### config.mk
export PLATFORM = asap7
export DESIGN_NAME = bin_a_bcd_seq
export DESIGN_NICKNAME = d
export VERILOG_FILES = /design/src/rtl/bcd_pkg.sv /design/src/rtl/ajuste_digito.sv /design/src/rtl/bin_a_bcd_seq.sv
export SDC_FILE = /design/constraint.sdc
export NUM_CORES = 1
export LEC_CHECK = 0
export ABC_AREA = 1
export BUFFER_PORTS_ARGS = -buffer_cell BUFx2_ASAP7_75t_R
export CAP_MARGIN = 20
export CORE_ASPECT_RATIO = 0.8
export CORE_UTILIZATION = 29
export CORNER = BC
export DETAILED_ROUTE_END_ITERATION = 8
export HOLD_SLACK_MARGIN = 3.0
export PLACE_DENSITY = 0.54
export SLEW_MARGIN = 0
export SYNTH_ARGS = -nofsm -noshare
export SYNTH_HDL_FRONTEND = slang
export SYNTH_SLANG_ARGS = --single-unit
### constraint.sdc
# times in ps, capacitances in fF
create_clock -name CLK -period 410 [get_ports CLK]
set_input_delay 82 -clock CLK [delete_from_list [all_inputs] [get_ports CLK]]
set_output_delay 82 -clock CLK [all_outputs]
set_load 0.5 [all_outputs]
### src/rtl/bcd_pkg.sv
// Shared constants and state encoding for the sequential binary-to-BCD converter.
package bcd_pkg;

    typedef enum logic {
        ST_IDLE = 1'b0,
        ST_CONV = 1'b1
    } state_t;

    localparam int DIGIT_W        = 4;
    localparam int BCD_ADJ_THRESH = 5;
    localparam int BCD_ADJ_ADD    = 3;

endpackage

### src/rtl/ajuste_digito.sv
// One double-dabble correction cell: a BCD digit of 5 or more gets 3 added
// so that the following left shift carries correctly into the next digit.
module ajuste_digito
    import bcd_pkg::*;
(
    input  logic [DIGIT_W-1:0] d_i,
    output logic [DIGIT_W-1:0] d_o
);

    always_comb begin
        d_o = d_i;
        if (d_i >= DIGIT_W'(BCD_ADJ_THRESH)) begin
            d_o = d_i + DIGIT_W'(BCD_ADJ_ADD);
        end
    end

endmodule

### src/rtl/bin_a_bcd_seq.sv
// Sequential binary-to-BCD converter (shift-and-add-3), one bit per clock.
// Optional leading-zero mask output BLANK is built when BCD_BLANK_EN is defined.
//
// state   | meaning
// --------+-----------------------------------------------------------
// ST_IDLE | waiting for START; BCD holds the last result
// ST_CONV | shifting scratch one bit per edge, REGISTRO_WIDTH edges
module bin_a_bcd_seq
    import bcd_pkg::*;
#(
    parameter int REGISTRO_WIDTH = 8,
    parameter int NUM_DIGITS     = 3
) (
    input  logic                          CLK,
    input  logic                          RST,
    input  logic                          START,
    input  logic [REGISTRO_WIDTH-1:0]     BIN,
    output logic                          BUSY,
    output logic                          DONE,
`ifdef BCD_BLANK_EN
    output logic [DIGIT_W*NUM_DIGITS-1:0] BCD,
    output logic [NUM_DIGITS-1:0]         BLANK
`else
    output logic [DIGIT_W*NUM_DIGITS-1:0] BCD
`endif
);

    localparam int BCD_W = DIGIT_W * NUM_DIGITS;
    localparam int SCR_W = BCD_W + REGISTRO_WIDTH;
    localparam int CNT_W = $clog2(REGISTRO_WIDTH + 1);

    if ((10 ** NUM_DIGITS) <= ((2 ** REGISTRO_WIDTH) - 1)) begin : g_bad_params
        $error("NUM_DIGITS too small to represent 2**REGISTRO_WIDTH-1");
    end

    state_t             state_q, state_d;
    logic [CNT_W-1:0]   cnt_q, cnt_d;
    logic [SCR_W-1:0]   scr_q, scr_d;
    logic [SCR_W-1:0]   scr_adj, scr_shift;
    logic [BCD_W-1:0]   bcd_q, bcd_d;
    logic               done_q, done_d;

    // Digit field sits above the binary field; only the digits get corrected.
    assign scr_adj[REGISTRO_WIDTH-1:0] = scr_q[REGISTRO_WIDTH-1:0];

    for (genvar g = 0; g < NUM_DIGITS; g++) begin : g_adj
        ajuste_digito u_adj (
            .d_i (scr_q  [REGISTRO_WIDTH + g*DIGIT_W +: DIGIT_W]),
            .d_o (scr_adj[REGISTRO_WIDTH + g*DIGIT_W +: DIGIT_W])
        );
    end

    assign scr_shift = scr_adj << 1;

    always_comb begin
        state_d = state_q;
        cnt_d   = cnt_q;
        scr_d   = scr_q;
        bcd_d   = bcd_q;
        done_d  = 1'b0;
        case (state_q)
            ST_IDLE: begin
                if (START) begin
                    scr_d   = {{BCD_W{1'b0}}, BIN};
                    cnt_d   = '0;
                    state_d = ST_CONV;
                end
            end
            ST_CONV: begin
                scr_d = scr_shift;
                cnt_d = cnt_q + 1'b1;
                if (cnt_q == CNT_W'(REGISTRO_WIDTH - 1)) begin
                    bcd_d   = scr_shift[SCR_W-1:REGISTRO_WIDTH];
                    done_d  = 1'b1;
                    state_d = ST_IDLE;
                end
            end
            default: state_d = ST_IDLE;
        endcase
    end

    always_ff @(posedge CLK) begin
        if (!RST) begin
            state_q <= ST_IDLE;
            cnt_q   <= '0;
            scr_q   <= '0;
            bcd_q   <= '0;
            done_q  <= 1'b0;
        end else begin
            state_q <= state_d;
            cnt_q   <= cnt_d;
            scr_q   <= scr_d;
            bcd_q   <= bcd_d;
            done_q  <= done_d;
        end
    end

    assign BUSY = (state_q == ST_CONV);
    assign DONE = done_q;
    assign BCD  = bcd_q;

`ifdef BCD_BLANK_EN
    logic [NUM_DIGITS-1:0] blank_q, blank_d;
    logic                  zero_run;

    // Bit 0 never blanks so a lone zero stays visible.
    always_comb begin
        blank_d  = blank_q;
        zero_run = 1'b1;
        if (done_d) begin
            blank_d = '0;
            for (int i = NUM_DIGITS - 1; i >= 1; i--) begin
                zero_run   = zero_run && (bcd_d[i*DIGIT_W +: DIGIT_W] == '0);
                blank_d[i] = zero_run;
            end
        end
    end

    always_ff @(posedge CLK) begin
        if (!RST) begin
            blank_q <= '0;
        end else begin
            blank_q <= blank_d;
        end
    end

    assign BLANK = blank_q;
`endif

endmodule

==> summary.md, run 1 <==
| Metric | Value |
|---|---|
| Run status | finished clean |
| Final setup TNS | 0 ps |
| Clock power frac | a little under two fifths |
| Clk buf depth | 2 |
| Flops & latches, synth | 38 |
| Sequential share of power | 53.6% |
| Post-synthesis cell area | ~32 um^2 |
| Leakage Power | 20.5 nW |
| Largest net degree at the start of global routing | 23 |
| Crit path time final | about 230 ps |
| Drt total wl | between 500 and 600 um |
| Min-Delay Startpoint | BCD[8]$_SDFFE_PN0P_ |
| Die W | ~14 um |
| First-pass GRT wire length | 891 um |
| First-pass iteration count of the detailed router | 2 |
| Height of the die | roughly 11 um |
| Row count | 34 |
| Top cells by area, synth | DFFHQNx1, AOI21x1, NAND2x1, OAI21x1, INVx1 |
| Cell taking the most area after synthesis | DFFHQNx1 |
| Critical Path End Type | primary output |
| Clock Latency Late Sink | 42 ps |
| Port Buffer Count | 24 |
| Filler Cell Count | around 520 |
| Largest family of logic cells by synthesized area | compound AO/OA/AOI/OAI gates |
| Post-synthesis xor/xnor area fraction | 2.60% |
| DRC viols | 0 |
| Clk_skew | between 1.5 and 2 ps |
| Worst-margin pin slew | 117 ps |
| Worst Path Max Fanout | 22 |
| Simple-Gate Fraction of Synth Area | around 24% |
| Layout area overhead | 10.3% |
| Combinational power share | about 8.4% |
| Setup bufs post-CTS | 0 |
| Internal power | 205 uW |
| Synth warn | 1 |
| Compound-Gate Fraction of Synth Area | around 28% |
| Vias | between 1500 and 2000 |
| Nets | ~280 |
| Vias per inst | 5.80 |
| Syn Area/Cell | ~0.13 um^2 |
| Hold Path Depth | 1 |
| Net Sw Frac | between 20% and 30% |
| Number of global-route vias before repair | slightly below 2000 |
| Adder-cell share of the synthesized area | 0% |
| Min-delay worst type | flip-flop to flip-flop |
| Die ar. | around 160 um^2 |
| Unique cell type count in the Yosys netlist | 25 |
| Share of cells above drive strength 1 | 24.0% |
| Remaining Overflow, GRT | 0 |
| Setup ws final | approximately 180 ps |
| Fmax | between 4000 and 5000 MHz |
| Reg area | about 11 um^2 |
| CTS clock-pin slew for the worst setup and hold paths | roughly 17 ps |
| Crit Reg-Reg Startpoint | BUSY$_SDFF_PN0_ |
| Area of the multi-input gates | around 18 um^2 |
| CP arrival | approximately 150 ps |
| Core area | 108 um^2 |
| IO Count | 25 |
| Overall Global Routing Usage | approximately 4.5% |
| M2 WL | 253 um |
| Number of buffers created by CTS | 5 |
| Synth top area share | around a third |
| Pins Over Slew Limit | 0 |
| Max VDD drop | between 1.5 and 2 mV |
| Setup slack at placement | ~190 ps |
| Routed WL per cell | approximately 1.6 um |
| R2R depth | 4 |
| Routed Antenna Nets | 0 |
| Worst r2r dst | scr_q[8]$_SDFFE_PN0P_ |
| Cell Pwr Density | between 7000 and 8000 mW/mm^2 |
| Max-Cap Viols | 0 |
| Critical path class | flip-flop to primary output |
| Net switching power | between 60 and 70 uW |
| CTS root buffer | BUFx4 |
| Final number of setup-violating endpoints | 0 |
| H-tree levels | 2 |
| Gate Count Post-Synth | about 250 |
| Syn Nets | 259 |
| Worst path required time | between 300 and 400 ps |
| R2R setup slack | ~200 ps |
| M4 wire length | about 24 um |
| Drt initial violations | 9 |
| Post-synthesis sequential area ratio | between 30% and 40% |
| Post-DP HPWL | approximately 380 um |
| RSZ-0062 raised after global routing | no |
| GP Congestion | 0.520 |
| Cts repair resizes | 0 |
| CTS tree | done |
| Crit share post-route | between 50% and 60% |
| # hold bufs at CTS | 0 |
| Startpoint Class | flip-flop |
| Antenna cell count | 0 |
| Rel. slew slack | a little under two thirds |
| Final core utilization | between 30% and 40% |
| M3 wire len | 233 um |
| Worst hold endpoint | BCD[8]$_SDFFE_PN0P_ |
| Starting density of the core | slightly below 30% |
| Clock sink total | 38 |
| Fin. Hold Viols | 0 |
worst max-delay path by stage:
stage,from,end,slack (ps)
4_1_cts,BUSY$_SDFF_PN0_,BUSY,175
2_1_floorplan,RST,cnt_q[1]$_SDFFE_PN0P_,238
3_3_place_gp,RST,scr_q[14]$_SDFFE_PN0P_,192
6_report,BUSY$_SDFF_PN0_,BUSY,176
5_1_grt,BUSY$_SDFF_PN0_,BUSY,168
3_5_place_dp,RST,scr_q[15]$_SDFFE_PN0P_,192
stage by stage:
stage / total power, mW / cells / hold slack, ps / cell area (um^2)
after floorplan: 0.170 / 248 / 34.0 / 32.0
after global placement: 0.173 / 327 / 34.9 / 34.4
after detailed placement: 0.173 / 327 / 35.0 / 34.4
after CTS: 0.272 / 335 / 35.4 / 35.3
after global routing: 0.277 / 335 / 36.5 / 35.3
final: 0.270 / 335 / 35.1 / 35.3
Yosys cell counts (all sizes together):
cell type,count
AND2,2
AND3,7
AND4,1
AO21,1
AO22,9
AOI21,30
BUF,14
DFFHQN,38
INV,42
NAND2,40
NAND3,2
NOR2,13
NOR3,7
OA21,10
OA211,1
OAI21,24
OAI22,2
XOR2,5
per-layer routing:
layer | GRT usage [%] | up-vias | share of wire, %
M2 | 10.9 | 1046 | 48
M5 | 1.25 | 0 | 2.3
M3 | 8.19 | 53 | 45
M1 | - | 825 | -
M6 | 0 | 0 | 0
M4 | 1.50 | 20 | 4.6
M7 | 0 | - | 0
logic make-up (layout without fill, tap and decap cells):
logic type	after synthesis	after routing
compound gates	77	77
simple gates	72	72
buf+inv	56	75
flops	38	38
xor+xnor	5	5
power by group through the flow:
stage | Sequential [mW] | Combinational, mW | Clock (mW)
6_report | 0.144 | 0.0227 | 0.102
3_5_place_dp | 0.150 | 0.0230 | 0
2_1_floorplan | 0.149 | 0.0204 | 0
5_1_grt | 0.144 | 0.0243 | 0.108
3_3_place_gp | 0.150 | 0.0230 | 0
4_1_cts | 0.144 | 0.0231 | 0.104
cell usage in the layout, fill, tap and decap left out, drive strengths merged, types with 2 or more instances in the layout:
master / netlist / routed
AND3: 7 / 7
INV: 42 / 42
AOI21: 30 / 30
NOR3: 7 / 7
OAI21: 24 / 24
AO22: 9 / 9
NOR2: 13 / 13
OA21: 10 / 10
NAND3: 2 / 2
DFFHQN: 38 / 38
NAND2: 40 / 40
AND2: 2 / 2
BUF: 14 / 33
OAI22: 2 / 2
XOR2: 5 / 5
worst max-delay path, cell delays in order (launching register included):
cell	delay, ps
DFFHQNx1	42
INVx2	39
BUFx2	24
flip-flops by register name (all words and copies together), names as in the netlist:
signal  flops
scr_q      20
BUSY        1
BCD        12
cnt_q       4
DONE        1
area by class of cell:
| class | count | share of cell area, % |
|---|---|---|
| inverter | 42 | 5.57 |
| tap | 68 | 5.61 |
| sequential | 38 | 31.4 |
| clock buffer | 8 | 2.64 |
| timing repair buffer | 25 | 5.20 |
| multi-input combinational | 154 | 49.6 |
No activity file was read; power rests on OpenSTA's default activity.
==> run 2: changes to the inputs <==
clock period = 230 ps   (was 410 ps; I/O delays follow)
==> summary.md, run 2 (synthesis gave the netlist of run 1 again) <==
| Metric | Value |
|---|---|
| Run status | finished clean (unchanged) |
| Reg with most FFs | scr_q (unchanged) |
| Pins Over Slew Limit | 0 (unchanged) |
| RSZ-0062 raised after global routing | no (unchanged) |
| Cts repair resizes | 0 (unchanged) |
| Routed WL per cell | 1.57 um (was 1.56 um) |
| Fin area | 35.5 um^2 (was 35.3 um^2) |
| GP Congestion | 0.503 (was 0.520) |
| Crit share post-route | 81.1% |
| Min-delay worst type | primary input to flip-flop (was flip-flop to flip-flop) |
| Row count | 34 (unchanged) |
| Height of the die | 11.4 um (unchanged) |
| Drt total wl | 529 um (was 522 um) |
| Number of buffers created by CTS | 5 (unchanged) |
| Placed Cells | 331 (was 327) |
| Overall Global Routing Usage | 4.45% (was 4.48%) |
| Die ar. | 157 um^2 (unchanged) |
| Final number of setup-violating endpoints | 0 (unchanged) |
| Critical Path End Type | primary output (unchanged) |
| Non-filler cells, final | 338 (was 335) |
| Most frequent cells in the layout | NAND2x1, DFFHQNx1, INVx1, AOI21x1, BUFx2 (unchanged) |
| Clock sink total | 38 (unchanged) |
| Routed Antenna Nets | 0 (unchanged) |
| Die W | 13.7 um (unchanged) |
| Core area | 108 um^2 (unchanged) |
| Share of cells above drive strength 1 | 24.8% (was 24.0%) |
| Setup ws final | 43.4 ps (was 176 ps) |
| Crit path time final | ~190 ps |
| Worst path required time | 184 ps (was 328 ps) |
| Clock Latency Late Sink | 41 ps (was 42 ps) |
| Largest net degree at the start of global routing | 22 (was 23) |
| IO Count | 25 (unchanged) |
| Clk_skew | 2.24 ps (was 1.99 ps) |
| Worst-margin pin slew | 110 ps (was 117 ps) |
| Post-DP HPWL | 392 um (was 378 um) |
| Drt initial violations | 28 (was 9) |
| Max reg flops | 20 (unchanged) |
| DRC viols | 0 (unchanged) |
| Pwr Total | 444 uW (was 270 uW) |
| # hold bufs at CTS | 0 (unchanged) |
| Placed inst area | 34.8 um^2 (was 34.4 um^2) |
| Max-Cap Viols | 0 (unchanged) |
| Final setup TNS | 0 ps (unchanged) |
| Cell Pwr Density | 12500 mW/mm^2 (was 7630 mW/mm^2) |
| Rel. slew slack | 65.7% (was 63.4%) |
| Critical path class | flip-flop to primary output (unchanged) |
| Remaining Overflow, GRT | 0 (unchanged) |
| Vias | 1941 (was 1944) |
| Setup bufs post-CTS | 0 (unchanged) |
| Port Buffer Count | 24 (unchanged) |
| Filler Cell Count | 515 (was 519) |
| Max VDD drop | 2.37 mV (was 1.98 mV) |
| Smallest hold slack | 27.5 ps (was 35.1 ps) |
| H-tree levels | 2 (unchanged) |
| Vias per inst | 5.74 (was 5.80) |
| Setup slack at placement | 55.4 ps (was 192 ps) |
| Number of global-route vias before repair | 1941 (was 1965) |
| CTS root buffer | BUFx4 (unchanged) |
| Antenna cell count | 0 (unchanged) |
| Clk buf depth | 2 (unchanged) |
| Nets | 281 (was 277) |
| CP arrival | 141 ps (was 152 ps) |
| Fin. Hold Viols | 0 (unchanged) |
| Startpoint Class | flip-flop (unchanged) |
| Starting density of the core | 29.8% (unchanged) |
| First-pass iteration count of the detailed router | 2 (unchanged) |
| Leakage Power | 20.6 nW (was 20.5 nW) |
| Most common cell after layout, fill and taps aside | NAND2x1 (unchanged) |
| Layout area overhead | 10.7% (was 10.3%) |
| Worst Path Max Fanout | 21 (was 22) |
| CTS clock-pin slew for the worst setup and hold paths | 17 ps (about the same) |
| First-pass GRT wire length | 904 um (was 891 um) |
| Final core utilization | 33.0% (was 32.8%) |
| CTS tree | done (unchanged) |
| Fmax | 5360 MHz |
==> run 2: changes by cell type in the layout (fill, tap and decap cells not counted) <==
| cell | change |
|---|---|
| BUFx2 | +1 |
| BUFx6f | +1 |
| BUFx12 | -1 |
| BUFx3 | +3 |
| BUFx4f | -1 |
==> run 2: path summary, 6_finish.rpt <==
kind                       startpoint                     to  slack (ps)  depth (start not counted)
setup reg to reg      BUSY$_SDFF_PN0_    BCD[3]$_SDFFE_PN0P_          57                          5
hold / removal                  START  cnt_q[1]$_SDFFE_PN0P_          27                          3
hold reg to reg   BCD[3]$_SDFFE_PN0P_    BCD[3]$_SDFFE_PN0P_          35                          1
setup / recovery      BUSY$_SDFF_PN0_                   BUSY          43                          3
==> run 2: worst max-delay path: stages (launching register included) <==
cell and delay (ps):
DFFHQNx1 45, INVx2 11, BUFx6f 23, BUFx2 18
==> run 2: cell type report <==
| cell class | count | area (um^2) | area share, % |
|---|---|---|---|
| well taps | 68 | 1.98 | 5.59 |
| clock buffers | 7 | 0.656 | 1.85 |
| inverters | 42 | 1.97 | 5.55 |
| flip-flops and latches | 38 | 11.1 | 31.2 |
| repair buffers | 29 | 2.25 | 6.33 |
| multi-input cells | 154 | 17.5 | 49.4 |
==> run 2: where the power goes <==
part,leakage [nW],internal (mW),total [mW],switching [mW]
Sequential,6.24,0.254,0.258,0.00384
Clock,0.468,0.0634,0.143,0.0797
Combinational,13.9,0.0166,0.0435,0.0269
Total,20.6,0.334,0.444,0.110
==> run 2: layer usage <==
metal	part of all wire, %	wire length (um)	track usage, %
M2	49	257	11.2
M3	44	232	8.03
M4	4.3	23	1.33
M5	3.0	16	1.11
M6	0	0	0
M7	0	0	0
==> run 3: changes to the inputs <==
clock period = 200 ps   (was 230 ps; I/O delays follow)
==> summary.md, run 3 (synthesis gave the netlist of run 1 again) <==
| Metric | Value |
|---|---|
| Run status | finished clean (unchanged) |
| Worst-margin pin slew | 104 ps (was 110 ps) |
| Vias per inst | 5.74 (about the same) |
| Cell Pwr Density | 15300 mW/mm^2 (was 12500 mW/mm^2) |
| Layout area overhead | 13.6% (was 10.7%) |
| Fin. Hold Viols | 0 (unchanged) |
| Cts repair resizes | 0 (unchanged) |
| # hold bufs at CTS | 0 (unchanged) |
| Rel. slew slack | 67.6% (was 65.7%) |
| Smallest hold slack | 19.7 ps (was 27.5 ps) |
| H-tree levels | 2 (unchanged) |
| Crit. Startpoint | BUSY$_SDFF_PN0_ (unchanged) |
| Setup slack at placement | 31.9 ps (was 55.4 ps) |
| IO Count | 25 (unchanged) |
| Remaining Overflow, GRT | 0 (unchanged) |
| Number of global-route vias before repair | 1999 (was 1941) |
| Final number of setup-violating endpoints | 0 (unchanged) |
| Startpoint Class | flip-flop (unchanged) |
| Min-Delay Startpoint | START (unchanged) |
| Max reg flops | 20 (unchanged) |
| Number of buffers created by CTS | 5 (unchanged) |
| Crit Reg-Reg Startpoint | cnt_q[0]$_SDFFE_PN0P_ (was BUSY$_SDFF_PN0_) |
| CTS clock-pin slew for the worst setup and hold paths | 17 ps (about the same) |
| Sequential share of power | 53.3% (was 58.0%) |
| CTS root buffer | BUFx4 (unchanged) |
| Worst path required time | 160 ps (was 184 ps) |
| Critical path class | flip-flop to primary output (unchanged) |
| Crit share post-route | between 90 and 100% |
| Crit path time final | just under 200 ps |
| Antenna cell count | 0 (unchanged) |
| Fin area | 36.4 um^2 (was 35.5 um^2) |
| GP Congestion | 0.494 (was 0.503) |
| Reg with most FFs | scr_q (unchanged) |
| Most frequent cells in the layout | NAND2x1, DFFHQNx1, INVx1, AOI21x1, BUFx2 (unchanged) |
| Post-DP HPWL | 409 um (was 392 um) |
| Routed WL per cell | 1.51 um (was 1.57 um) |
| Filler Cell Count | 527 (was 515) |
| First-pass GRT wire length | 897 um (was 904 um) |
| Share of cells above drive strength 1 | 27.3% (was 24.8%) |
| Drt total wl | 522 um (was 529 um) |
| Clock sink total | 38 (unchanged) |
| Max VDD drop | 3.21 mV (was 2.37 mV) |
| Clock power frac | 37.5% (was 32.2%) |
| Placed Cells | 338 (was 331) |
| Pins Over Slew Limit | 0 (unchanged) |
| Largest net degree at the start of global routing | 14 (was 22) |
| Height of the die | 11.4 um (unchanged) |
| Critical Path End Type | primary output (unchanged) |
| First-pass iteration count of the detailed router | 3 (was 2) |
| Leakage Power | 21.9 nW (was 20.6 nW) |
| Non-filler cells, final | 346 (was 338) |
| Net Sw Frac | 23.7% (was 24.8%) |
| Port Buffer Count | 24 (unchanged) |
| Nets | 288 (was 281) |
| Overall Global Routing Usage | 4.47% (was 4.45%) |
| CP arrival | 153 ps (was 141 ps) |
| Die W | 13.7 um (unchanged) |
| Row count | 34 (unchanged) |
| Placed inst area | 35.4 um^2 (was 34.8 um^2) |
| Setup bufs post-CTS | 0 (unchanged) |
| Starting density of the core | 29.8% (unchanged) |
| Combinational power share | 9.2% (was 9.8%) |
| Pwr Total | 556 uW (was 444 uW) |
| DRC viols | 0 (unchanged) |
| Worst Path Max Fanout | 11 (was 21) |
| Min-delay worst type | primary input to flip-flop (unchanged) |
| Die ar. | 157 um^2 (unchanged) |
| Final core utilization | 33.8% (was 33.0%) |
| Routed Antenna Nets | 0 (unchanged) |
| Fmax | 5190 MHz |
| Clk_skew | 2.24 ps (about the same) |
| Net switching power | 132 uW (was 110 uW) |
| R2R depth | 4 (was 5) |
| Vias | 1985 (was 1941) |
| Final setup TNS | 0 ps (unchanged) |
| Most common cell after layout, fill and taps aside | NAND2x1 (unchanged) |
| Core area | 108 um^2 (unchanged) |
| Clk buf depth | 2 (unchanged) |
| Clock Latency Late Sink | 42 ps (was 41 ps) |
| Setup ws final | 7.14 ps (was 43.4 ps) |
| CTS tree | done (unchanged) |
| Max-Cap Viols | 0 (unchanged) |
| Hold Path Depth | 3 (unchanged) |
| Drt initial violations | 28 (unchanged) |
| Internal power | 424 uW (was 334 uW) |
## run 3: cell count changes in the layout (fill, tap and decap cells not counted)
cell      before  now
BUFx3          4   11
BUFx12         0    1
BUFx2         26   25
BUFx4f         0    1
DFFHQNx1      38   37
DFFHQNx2       0    1
INVx2          3    2
INVx3          0    1
## run 3: worst paths after layout
check / end / slack, ps
hold / removal: cnt_q[1]$_SDFFE_PN0P_ / 20
setup reg to reg: BCD[0]$_SDFFE_PN0P_ / 31
setup / recovery: BUSY / 7
hold reg to reg: BCD[8]$_SDFFE_PN0P_ / 35
## run 3: power by group through the flow
| stage | Sequential, mW | Clock [mW] | Combinational [mW] |
|---|---|---|---|
| 2_1_floorplan | 0.306 | 0 | 0.0418 |
| 3_3_place_gp | 0.307 | 0 | 0.0516 |
| 3_5_place_dp | 0.307 | 0 | 0.0514 |
| 4_1_cts | 0.296 | 0.214 | 0.0516 |
| 5_1_grt | 0.296 | 0.221 | 0.0540 |
| 6_report | 0.296 | 0.208 | 0.0510 |
## run 3: worst max-delay path, cell delays in order, from the launching register on
cell and delay (ps):
DFFHQNx2 53, INVx3 17, BUFx3 23, BUFx2 16
## run 3: metal layers
layer	vias up	wire (um)	share of wire (%)	GRT usage, %
M7	-	0	0	0
M6	0	0	0	0
M5	0	13	2.5	1.19
M4	18	27	5.2	1.33
M3	71	237	45	8.49
M2	1049	244	47	10.7
M1	847	-	-	-
## run 3: cell type report
| class | instances | area (um^2) | area share, % |
|---|---|---|---|
| well taps | 68 | 1.98 | 5.45 |
| clock buffers | 8 | 0.933 | 2.57 |
| flip-flops and latches | 38 | 11.1 | 30.5 |
| repair buffers | 36 | 2.86 | 7.86 |
| inverters | 42 | 1.98 | 5.45 |
| multi-input cells | 154 | 17.5 | 48.2 |
